`src/rtl/mux_ctrl_pkg.sv`:
```
// Shared select encodings and 8b/10b K-code byte values for the control-symbol mux.
// MUXCTRL_EXT_SYMBOLS_EN enables the PAD/EDB/FTS/EIE selections in the decode ROM.
package mux_ctrl_pkg;

    localparam int SEL_W  = 4;
    localparam int BYTE_W = 8;

    typedef logic [SEL_W-1:0]  sel_t;
    typedef logic [BYTE_W-1:0] byte_t;

    localparam sel_t SEL_DATA = 4'b0000;
    localparam sel_t SEL_COM  = 4'b0001;
    localparam sel_t SEL_PAD  = 4'b0010;
    localparam sel_t SEL_SKP  = 4'b0011;
    localparam sel_t SEL_STP  = 4'b0100;
    localparam sel_t SEL_SDP  = 4'b0101;
    localparam sel_t SEL_END  = 4'b0110;
    localparam sel_t SEL_EDB  = 4'b0111;
    localparam sel_t SEL_FTS  = 4'b1000;
    localparam sel_t SEL_IDL  = 4'b1001;
    localparam sel_t SEL_EIE  = 4'b1010;

    localparam byte_t K28_5 = 8'hBC;
    localparam byte_t K23_7 = 8'hF7;
    localparam byte_t K28_0 = 8'h1C;
    localparam byte_t K27_7 = 8'hFB;
    localparam byte_t K28_2 = 8'h5C;
    localparam byte_t K29_7 = 8'hFD;
    localparam byte_t K30_7 = 8'hFE;
    localparam byte_t K28_1 = 8'h3C;
    localparam byte_t K28_3 = 8'h7C;
    localparam byte_t K28_7 = 8'hFC;

    localparam byte_t BYTE_ZERO = 8'h00;

endpackage

```
`src/rtl/mux_ctrl_kcode_rom.sv`:
```
// Combinational select-to-K-code decode. Non-K selections report is_k = 0 and the
// top passes the data byte instead; MUXCTRL_EXT_SYMBOLS_EN gates the extended symbols.
module mux_ctrl_kcode_rom
    import mux_ctrl_pkg::*;
(
    input  logic [3:0] S,
    output logic [7:0] sym,
    output logic       is_k
);

    logic [7:0] sym_s;
    logic       is_k_s;

    // Decode the select into a K-code byte; reserved and DATA codes fall through.
    always_comb begin
        sym_s  = BYTE_ZERO;
        is_k_s = 1'b0;
        case (S)
            SEL_COM: begin sym_s = K28_5; is_k_s = 1'b1; end
            SEL_SKP: begin sym_s = K28_0; is_k_s = 1'b1; end
            SEL_STP: begin sym_s = K27_7; is_k_s = 1'b1; end
            SEL_SDP: begin sym_s = K28_2; is_k_s = 1'b1; end
            SEL_END: begin sym_s = K29_7; is_k_s = 1'b1; end
            SEL_IDL: begin sym_s = K28_3; is_k_s = 1'b1; end
`ifdef MUXCTRL_EXT_SYMBOLS_EN
            SEL_PAD: begin sym_s = K23_7; is_k_s = 1'b1; end
            SEL_EDB: begin sym_s = K30_7; is_k_s = 1'b1; end
            SEL_FTS: begin sym_s = K28_1; is_k_s = 1'b1; end
            SEL_EIE: begin sym_s = K28_7; is_k_s = 1'b1; end
`endif
            default: begin sym_s = BYTE_ZERO; is_k_s = 1'b0; end
        endcase
    end

    assign sym  = sym_s;
    assign is_k = is_k_s;

endmodule

```
`src/rtl/mux_ctrl.sv`:
```
// PCIe control-symbol multiplexer: registers a data byte or K-code plus its K-flag.
// Build option MUXCTRL_EXT_SYMBOLS_EN (in the decode ROM) adds PAD/EDB/FTS/EIE.
module mux_ctrl
    import mux_ctrl_pkg::*;
(
    input  logic       clk,
    input  logic       reset_L,
    input  logic       enb,
    input  logic [7:0] data,
    input  logic [3:0] S,
    output logic [7:0] outmux,
    output logic       k_out
);

    logic [7:0] rom_sym_s;
    logic       rom_is_k_s;
    logic [7:0] next_byte_s;
    logic       next_k_s;
    logic [7:0] outmux_r;
    logic       k_out_r;

    mux_ctrl_kcode_rom u_rom (
        .S    (S),
        .sym  (rom_sym_s),
        .is_k (rom_is_k_s)
    );

    // Enable gating and K-code versus data selection ahead of the output register.
    always_comb begin
        next_byte_s = BYTE_ZERO;
        next_k_s    = 1'b0;
        if (!enb) begin
            next_byte_s = BYTE_ZERO;
            next_k_s    = 1'b0;
        end else if (rom_is_k_s) begin
            next_byte_s = rom_sym_s;
            next_k_s    = 1'b1;
        end else begin
            next_byte_s = data;
            next_k_s    = 1'b0;
        end
    end

    // Output register; reset clears both byte and flag without waiting for a clock.
    always_ff @(posedge clk or negedge reset_L) begin
        if (!reset_L) begin
            outmux_r <= BYTE_ZERO;
            k_out_r  <= 1'b0;
        end else begin
            outmux_r <= next_byte_s;
            k_out_r  <= next_k_s;
        end
    end

    assign outmux = outmux_r;
    assign k_out  = k_out_r;

endmodule

```
`config.mk`:
```
export PLATFORM = asap7
export DESIGN_NAME = mux_ctrl
export DESIGN_NICKNAME = d
export VERILOG_FILES = /design/src/rtl/mux_ctrl_pkg.sv /design/src/rtl/mux_ctrl_kcode_rom.sv /design/src/rtl/mux_ctrl.sv
export SDC_FILE = /design/constraint.sdc
export NUM_CORES = 1
export LEC_CHECK = 0
export BUFFER_PORTS_ARGS = -buffer_cell BUFx2_ASAP7_75t_R
export CAP_MARGIN = 15
export CORE_MARGIN = 1
export CORE_UTILIZATION = 42
export CORNER = TC
export CTS_CLUSTER_SIZE = 8
export DETAILED_ROUTE_END_ITERATION = 8
export HOLD_SLACK_MARGIN = 2.0
export PLACE_DENSITY = 0.79
export SLEW_MARGIN = 20
export SYNTH_ARGS = -nofsm -noshare
export SYNTH_HDL_FRONTEND = slang
export SYNTH_SLANG_ARGS = --single-unit
export TNS_END_PERCENT = 20
```
`constraint.sdc`:
```
# times in ps, capacitances in fF
create_clock -name clk -period 110 [get_ports clk]
set_input_delay 5.5 -clock clk [delete_from_list [all_inputs] [get_ports clk]]
set_output_delay 5.5 -clock clk [all_outputs]
set_load 1 [all_outputs]
```
==> results of run 1 <==
power groups by stage:
stage / clock network (W) / logic [W] / registers, W
floorplan: 0 / 0.0000329 / 0.0000822
global placement: 0 / 0.0000604 / 0.0000823
detailed placement: 0 / 0.0000609 / 0.0000824
CTS: 0.0000674 / 0.0000700 / 0.0000808
global route: 0.0000698 / 0.0000740 / 0.0000811
finish: 0.0000668 / 0.0000698 / 0.0000807
worst max-delay path by stage:
stage,startpoint,to,slack [ps]
detailed placement,S[2],outmux[0],-35
finish,outmux[3],outmux[3],-18
CTS,k_out,k_out,-18
global route,outmux[3],outmux[3],-24
floorplan,S[3],outmux[0],-3
global placement,S[2],outmux[0],-34
synthesized netlist by cell type (all sizes together):
| cell | number |
|---|---|
| OA21 | 1 |
| AO21 | 7 |
| AND3 | 1 |
| AOI221 | 1 |
| DFFASRHQN | 9 |
| BUF | 1 |
| AND2 | 5 |
| OR3 | 1 |
| AO33 | 1 |
| OR2 | 2 |
| OR4 | 1 |
| AO22 | 1 |
| AO32 | 1 |
| INV | 14 |
| OA211 | 3 |
| NAND2 | 1 |
| TIEHI | 1 |
| OAI21 | 1 |
cell type report:
type	count	area share, %
multi-input combinational	27	25.2
timing repair buffer	39	26.6
tap	28	7.09
tie	9	3.42
sequential	9	29.6
inverter	14	5.57
clock buffer	4	2.53
what timing repair did:
| action | in CTS | in global routing |
|---|---|---|
| hold buffers | 10 | 0 |
| resized for setup | 9 | 0 |
| endpoints found under the hold margin | 17 | 0 |
| endpoints found under the setup margin | 9 | 9 |
metal layers:
metal / part of all wire [%] / track usage (%) / vias to the layer above
M7: 0 / 0 / -
M2: 28 / 7.50 / 316
M5: 9.3 / 4.98 / 0
M3: 51 / 12.0 / 34
M1: - / - / 261
M4: 9.3 / 1.77 / 11
M6: 0 / 0 / 0
logic make-up (layout without fill, tap and decap cells):
| family | after synthesis | after routing | synth area share (%) |
|---|---|---|---|
| compound gates | 16 | 16 | 25.6 |
| other cells | 1 | 9 | 0.619 |
| flops | 9 | 9 | 48.2 |
| simple gates | 11 | 11 | 15.5 |
| buf+inv | 15 | 57 | 10.1 |
layout by cell type, fill, tap and decap left out, types with 2 or more instances in the layout:
cell and count:
INVx2 2, INVx1 12, BUFx3 15, AO21x1 5
AND2x4 2, TIEHIx1 9, DFFASRHQNx1 9, AO21x2 2
OR2x2 2, OA211x2 3, AND2x2 3, BUFx2 28
stage by stage:
| stage | utilization (%) | setup TNS [ps] | area, um2 | hold slack [ps] |
|---|---|---|---|---|
| after floorplan | - | -7.16 | 7.42 | -15.7 |
| after global placement | 67.7 | -249 | 10.4 | 6.22 |
| after detailed placement | 67.7 | -257 | 10.4 | 6.11 |
| after CTS | 75.2 | -159 | 11.5 | 2.56 |
| after global routing | 75.2 | -200 | 11.5 | 2.97 |
| final | 75.2 | -155 | 11.5 | 2.33 |
flip-flops by register name (all words and copies together) (netlist names):
register and count:
outmux 8, k_out 1
==> run metrics, run 1 <==
status=finished with violations; failing checks=setup timing; setup bufs post-CTS=0; leak pwr=approximately 8.0 nW; clock share of power=a little under a third; combinational share of power=32.1%; VDD IR max=between 4 and 5 mV; Slew @ Worst Pin=approximately 46 ps; vias in the first global route=~720; sequential share of power=between 30% and 40%; Total GRT Usage=5.35%; Final Critical Period=roughly 130 ps; crit path max fanout=1; multi-input gate area in the final layout=about 2.9 um2; hold endpoint=outmux[1]; Internal Pwr Total=between 0.00015 and 0.0002 W; maximum clock insertion buffer count=2; Final GP Congestion=around 0.48; ANT nets after route=0; initial core utilization=between 40% and 50%; n_diodes=0; first-pass GRT wire length=between 200 and 250 um; RSZ-0062 raised after global routing=yes; M4 WL post-DR=~12 um; clock-pin slew on the worst setup and hold paths=17 ps; total global routing overflow=0; Layout fillers=85; row count=14; Die Width=6.10 um; routed len/inst=~0.99 um; Sw Ratio=between 20 and 30%; M2 WL=~36 um; Bufs and invs on worst path=2; Seq/Total Area, Yosys=approximately half; Slew headroom=between 80% and 90%; die area=~37 um2; layout cell share with drive strength beyond 1=57.8%; Final Power=between 0.0002 and 0.00025 W; Critical Path Start Type=flop; Vias/cell=approximately 4.8; Sink Count=9; Worst path slowest cell=DFFASRHQNx1; CP max stage delay=56 ps; Cell Area, Synth=7.07 um2; Critical Path End Type=primary output; Syn Inst Count=52; Tcrit/Tclk final=116%; CTS tree=built; Switch Pwr=between 0.00006 and 0.00007 W; area share of the largest cell type after synthesis=48.2%; register area=between 3 and 4 um2; CP Depth=2; Crit Path Category=flop to primary output; number of instances in the placed design=between 100 and 150; Die H=around 6.1 um; DR iter-0 viols=18; Power Density=between 15000 and 20000 nW/um2; largest net degree at the start of global routing=10; Yosys cell types=21; H-tree depth=1; M3 Routed Length=66 um; final hold viol count=0; top cell type by total area after synthesis=DFFASRHQNx1; CP Cell Sequence=INVx1, BUFx3; flop and latch count out of synthesis=9; layout net count=roughly 120; drt total wl=roughly 130 um; Final setup viols=9; Worst Hold Depth=4; worst hold path type=input port to flop; Final Max Slew Viols=0; Ys Warns=1; post-place setup slack=-34.8 ps; first drt pass iteration count=2; Crit path max-delay family=flip-flops; io pins=24; post-route setup slack=-17.9 ps; CP arrival=between 100 and 150 ps; total number of vias=a little over 600; Port Buffers=23; Fmax achieved=roughly 7800 MHz; Clk Tree Root Cell=BUFx2; P&R area growth vs syn=62.9%; max_cap viols=0; synth top area cells=DFFASRHQNx1 (48%), INVx1 (7.4%), AO21x1 (6.2%); HPWL after DPL=about 110 um; hold path startpoint=data[1]; Non-Filler Instances=130; Core Box Area=15.3 um2; Critical Path RT=about 100 ps; Post-route DRC=0; Avg Cell Area, Syn=roughly 0.14 um2; TritonCTS Buffers=3
Power figures use the tool's default switching activity.
==> inputs of run 2 (changes only) <==
CORE_AREA = 1 1 5.1 5.3   (was not set)
CORE_MARGIN = not set   (was 1)
CORE_UTILIZATION = not set   (was 42)
DIE_AREA = 0 0 6.1 6.3   (was not set)
PLACE_DENSITY = 0.77   (was 0.79)
clock period = 140 ps   (was 110 ps; I/O delays follow)
==> run 2 against run 1 <==
  * Sequential power down 21%
  * Global-route usage down 0.39 points
  * Final area down 2.2%
  * Largest power group unchanged
  * First-iteration DRC count down 78%
  * Wire length unchanged
  * Hold slack better by 1.5 ps
  * Combinational power down 27%
  * Via count down 3.5%
  * Setup slack better by 27 ps
  * Core utilization down 6.5 points
  * Non-clock buffer count down 2
  * Die area up 3.2%
  * The run now ends clean
==> run metrics, run 2 (synthesis results as in run 1) <==
status=finished clean; Vias/cell=4.62 (-3.5%); Resize count post-CTS=0 (-9); WHS=3.86 ps (+1.53 ps); post-place setup slack=-9.00 ps (+25.8 ps); Critical Path RT=133 ps (+29 ps); CP max stage delay=56 ps (about the same); ANT nets after route=0 (unchanged); TritonCTS Buffers=3 (unchanged); Crit Path Category=flop to primary output; CP Cell Sequence=INVx1, BUFx2; Post-route DRC=0 (unchanged); clock-pin slew on the worst setup and hold paths=16 ps (about the same); crit path max fanout=1 (unchanged); max_cap viols=0 (unchanged); Die H=6.30 um (+3.2%); Fmax achieved=around 7700 MHz; post-route setup slack=9.37 ps (+27.3 ps); Final Power=0.000167 W (-23%); commonest non-fill, non-tap cell in the layout=BUFx2; Final GP Congestion=0.464 (-3.2%); n_diodes=0 (unchanged); total global routing overflow=0 (unchanged); H-tree depth=1 (unchanged); die area=38.4 um2 (+3.2%); Bufs and invs on worst path=2 (unchanged); total number of vias=600 (-3.5%); setup bufs post-CTS=0 (unchanged); most frequent cells in the layout=BUFx2 (37), INVx1 (12), DFFASRHQNx1 (9), TIEHIx1 (9), AO21x1 (5); Critical Path Start Type=flop; CP arrival=124 ps (about the same); CTS tree=built; P&R area growth vs syn=59.4%; Clk Tree Root Cell=BUFx2; Slew @ Worst Pin=48.5 ps (+2.40 ps); worst hold path type=input port to flop; final hold viol count=0 (unchanged); Sink Count=9 (unchanged); Post-Route Utilization=68.7% (-6.5 points); Tcrit/Tclk final=93.3%; Critical Path End Type=primary output; number of instances in the placed design=116 (unchanged); Worst path slowest cell=DFFASRHQNx1; layout net count=116 (-1.7%); DR iter-0 viols=4 (-14); Crit path max-delay family=flip-flops; drt total wl=129 um (unchanged); io pins=24 (unchanged); Power Density=14800 nW/um2 (-21%); Final Critical Period=~130 ps; Final Max Slew Viols=0 (unchanged); Total GRT Usage=4.96% (-0.39 points); initial core utilization=43.1% (-3.1 points); Die Width=6.10 um (about the same); first-pass GRT wire length=244 um (-0.81%); first drt pass iteration count=2 (unchanged); HPWL after DPL=110 um (+0.55%); max reg flops=8 (unchanged); routed len/inst=0.992 um (unchanged); Slew headroom=84.9% (-0.75 points); layout cell share with drive strength beyond 1=57.0% (-0.84 points); Final setup viols=0 (-9); Port Buffers=23 (unchanged); largest net degree at the start of global routing=11 (+1); VDD IR max=3.99 mV (-18%); Non-Filler Instances=130 (unchanged); vias in the first global route=671 (-6.3%); Core Box Area=16.4 um2 (+7.1%); leak pwr=7.41 nW (-7.1%); row count=15 (+1); RSZ-0062 raised after global routing=no; maximum clock insertion buffer count=2 (unchanged)
==> run 2: changes by cell type in the layout (fill, tap and decap cells not counted) <==
cell / previous run / this run
BUFx2: 28 / 37
BUFx3: 15 / 4
==> run 2: layer usage <==
| layer | part of all wire, % | wire, um | global-route usage [%] | up-vias |
|---|---|---|---|---|
| M7 | 0 | 0 | 0 | - |
| M6 | 0 | 0 | 0 | 0 |
| M5 | 7.8 | 10 | 3.70 | 0 |
| M4 | 16 | 21 | 3.44 | 10 |
| M3 | 47 | 60 | 9.44 | 35 |
| M2 | 29 | 37 | 8.03 | 298 |
| M1 | - | - | - | 257 |
==> run 2: path summary, 6_finish.rpt <==
path	start	cells after the start	end	slack, ps
setup / recovery	outmux[6]	2	outmux[6]	9
hold / removal	data[1]	4	outmux[1]	4
max in group asynchronous	reset_L	4	outmux[1]	113
min in group asynchronous	reset_L	4	outmux[4]	12
==> run 2: cell type report <==
cell class              instances  area (um2)
repair buffers                 37        2.76
clock buffers                   4       0.292
tie cells                       9       0.394
inverters                      14       0.642
flip-flops and latches          9        3.41
fillers                        98        5.13
multi-input cells              27        2.90
well taps                      30       0.875
==> run 2: timing repair <==
action	in CTS	in global routing
setup endpoints to repair	0	0
hold endpoints to repair	16	0
hold buffers	10	0
==> run 2: through the flow <==
step           instance area, um2  TNS (ps)
2_1_floorplan                7.42         0
3_3_place_gp                 10.2     -20.9
3_5_place_dp                 10.2     -28.5
4_1_cts                      11.3         0
5_1_grt                      11.3         0
6_report                     11.3         0
==> run 2: power breakdown <==
group / internal, W / switching, W / leakage [nW]
combinational: 0.0000291 / 0.0000221 / 5.66
clock: 0.0000288 / 0.0000238 / 0.273
sequential: 0.0000619 / 0.00000156 / 1.48
==> inputs of run 3 (changes only) <==
CELL_PAD_IN_SITES_DETAIL_PLACEMENT = 0   (was not set)
CELL_PAD_IN_SITES_GLOBAL_PLACEMENT = 1   (was not set)
CORE_AREA = not set   (was 1 1 5.1 5.3)
CORE_MARGIN = 1   (was not set)
CORE_UTILIZATION = 35   (was not set)
CTS_CLUSTER_DIAMETER = 30   (was not set)
DIE_AREA = not set   (was 0 0 6.1 6.3)
PLACE_DENSITY = not set   (was 0.77)
PLACE_DENSITY_LB_ADDON = 0.1   (was not set)
==> run 3 against run 2 <==
  * Die area is 9.7% higher
  * Wire length is 8.5% higher
  * Fmax is 0.74% lower
  * Clock-buffer cell count stayed put
  * Global-route usage is 0.18 points lower
  * Sequential share of layout area is 0.39 points lower
  * Non-clock buffer count is 1 higher
  * Hold slack better by 0.20 ps
  * Combinational power is 1% higher
  * Critical endpoint is now outmux[1]
  * Largest power group unchanged
==> run metrics, run 3 (synthesis results as in run 1) <==
status=finished clean; crit path max fanout=1 (unchanged); first-pass GRT wire length=257 um (+5.3%); Final Cell Area=11.4 um2 (+1.3%); M4 WL post-DR=15 um (-29%); worst hold path type=input port to flop; total number of vias=592 (-1.3%); WHS=4.06 ps (+0.199 ps); Final Power=0.000168 W (+0.74%); maximum clock insertion buffer count=2 (unchanged); Critical Path RT=133 ps (about the same); commonest non-fill, non-tap cell in the layout=BUFx2; VDD IR max=4.76 mV (+19%); DR iter-0 viols=13 (+9); Port Buffers=23 (unchanged); Post-CTS Hold Fix Bufs=10 (unchanged); number of instances in the placed design=119 (+2.6%); Die Width=6.49 um (+6.5%); Clk Tree Root Cell=BUFx2; Worst path slowest cell=DFFASRHQNx1; Layout fillers=119 (+21%); row count=16 (+1); RSZ-0062 raised after global routing=no; Highest Signal Layer=M5; CP Launch Point=outmux[1]; clock-pin slew on the worst setup and hold paths=17 ps (about the same); CP max stage delay=57 ps (about the same); initial core utilization=37.0% (-6.1 points); HPWL after DPL=121 um (+10%); Non-Filler Instances=133 (+2.3%); routed len/inst=1.05 um (+6.1%); drt total wl=140 um (+8.5%); largest net degree at the start of global routing=11 (unchanged); die area=42.2 um2 (+9.7%); max reg flops=8 (unchanged); DP Area=10.4 um2 (+1.4%); max_cap viols=0 (unchanged); Die H=6.49 um (+3.1%); layout net count=117 (+0.86%); most frequent cells in the layout=BUFx2 (37), INVx1 (12), DFFASRHQNx1 (9), TIEHIx1 (9); io pins=24 (unchanged); Final Critical Period=132 ps (+0.980 ps); P&R area growth vs syn=61.4%; Slew @ Worst Pin=46.8 ps (-1.67 ps); vias in the first global route=702 (+4.6%); Critical Path End Type=primary output; M3 Routed Length=71 um (+18%); setup bufs post-CTS=0 (unchanged); leak pwr=7.52 nW (+1.4%); layout cell share with drive strength beyond 1=57.4% (+0.43 points); CP arrival=125 ps (about the same); CTS tree=built; Vias/cell=4.45 (-3.6%); TritonCTS Buffers=3 (unchanged); Crit Path Category=flop to primary output; Tcrit/Tclk final=94.0% (+0.70 points); Sink Count=9 (unchanged); CP Cell Sequence=INVx1, BUFx2; Core Box Area=19.1 um2 (+17%); final hold viol count=0 (unchanged); total global routing overflow=0 (unchanged); Power Density=14800 nW/um2 (-0.54%); Final GP Congestion=0.469 (+1.1%); Fmax achieved=7600 MHz (-0.74%); Slew headroom=85.4% (+0.52 points); Final setup viols=0 (unchanged); n_diodes=0 (unchanged); Post-route DRC=0 (unchanged); Critical Path Start Type=flop; CP Capture Point=outmux[1]; Final Max Slew Viols=0 (unchanged); M2 WL=40 um (+8.1%); H-tree depth=1 (unchanged); Total GRT Usage=4.78% (-0.18 points); Resize count post-CTS=0 (unchanged); first drt pass iteration count=2 (unchanged); ANT nets after route=0 (unchanged)
-- run 3: changes by cell type in the layout (fill, tap and decap cells not counted), sizes merged --
cell  previous run  this run
BUF             41        42
-- run 3: area by class of cell --
type | instances | area, um2 | share of cell area, %
clock buffer | 4 | 0.292 | 2.55
tie | 9 | 0.394 | 3.45
multi-input combinational | 27 | 2.90 | 25.4
sequential | 9 | 3.41 | 29.9
tap | 32 | 0.933 | 8.17
inverter | 14 | 0.642 | 5.62
timing repair buffer | 38 | 2.84 | 24.9
-- run 3: worst min path at each step --
stage	startpoint	cells after the start	slack [ps]	to
floorplan	reset_L	0	-14	k_out
global placement	reset_L	1	8	outmux[5]
detailed placement	reset_L	1	8	outmux[5]
CTS	data[1]	4	4	outmux[1]
global route	data[1]	4	6	outmux[1]
finish	data[1]	4	4	outmux[1]
-- run 3: power by group --
part	total, W	internal [W]	switching [W]
clock network	0.0000531	0.0000288	0.0000242
logic	0.0000519	0.0000296	0.0000223
registers	0.0000635	0.0000619	0.00000169
-- run 3: routing by layer --
| layer | up-vias | GRT usage (%) |
|---|---|---|
| M5 | 0 | 3.89 |
| M2 | 286 | 7.12 |
| M3 | 34 | 10.3 |
| M4 | 13 | 2.20 |
| M6 | 0 | 0 |
| M1 | 259 | - |
| M7 | - | 0 |
-- run 3: stage by stage --
step / setup WS [ps] / setup TNS [ps] / util (%)
floorplan: 23.7 / 0 / -
global placement: -7.09 / -27.4 / 54.3
detailed placement: -8.22 / -31.1 / 54.3
CTS: 6.93 / 0 / 59.7
global route: 0.412 / 0 / 59.7
finish: 8.39 / 0 / 59.7
-- run 3: worst max-delay path, delay by kind of cell, from the launching register on --
family / cells / cell delay (ps)
buffers and inverters: 2 / 30
DFF: 1 / 57
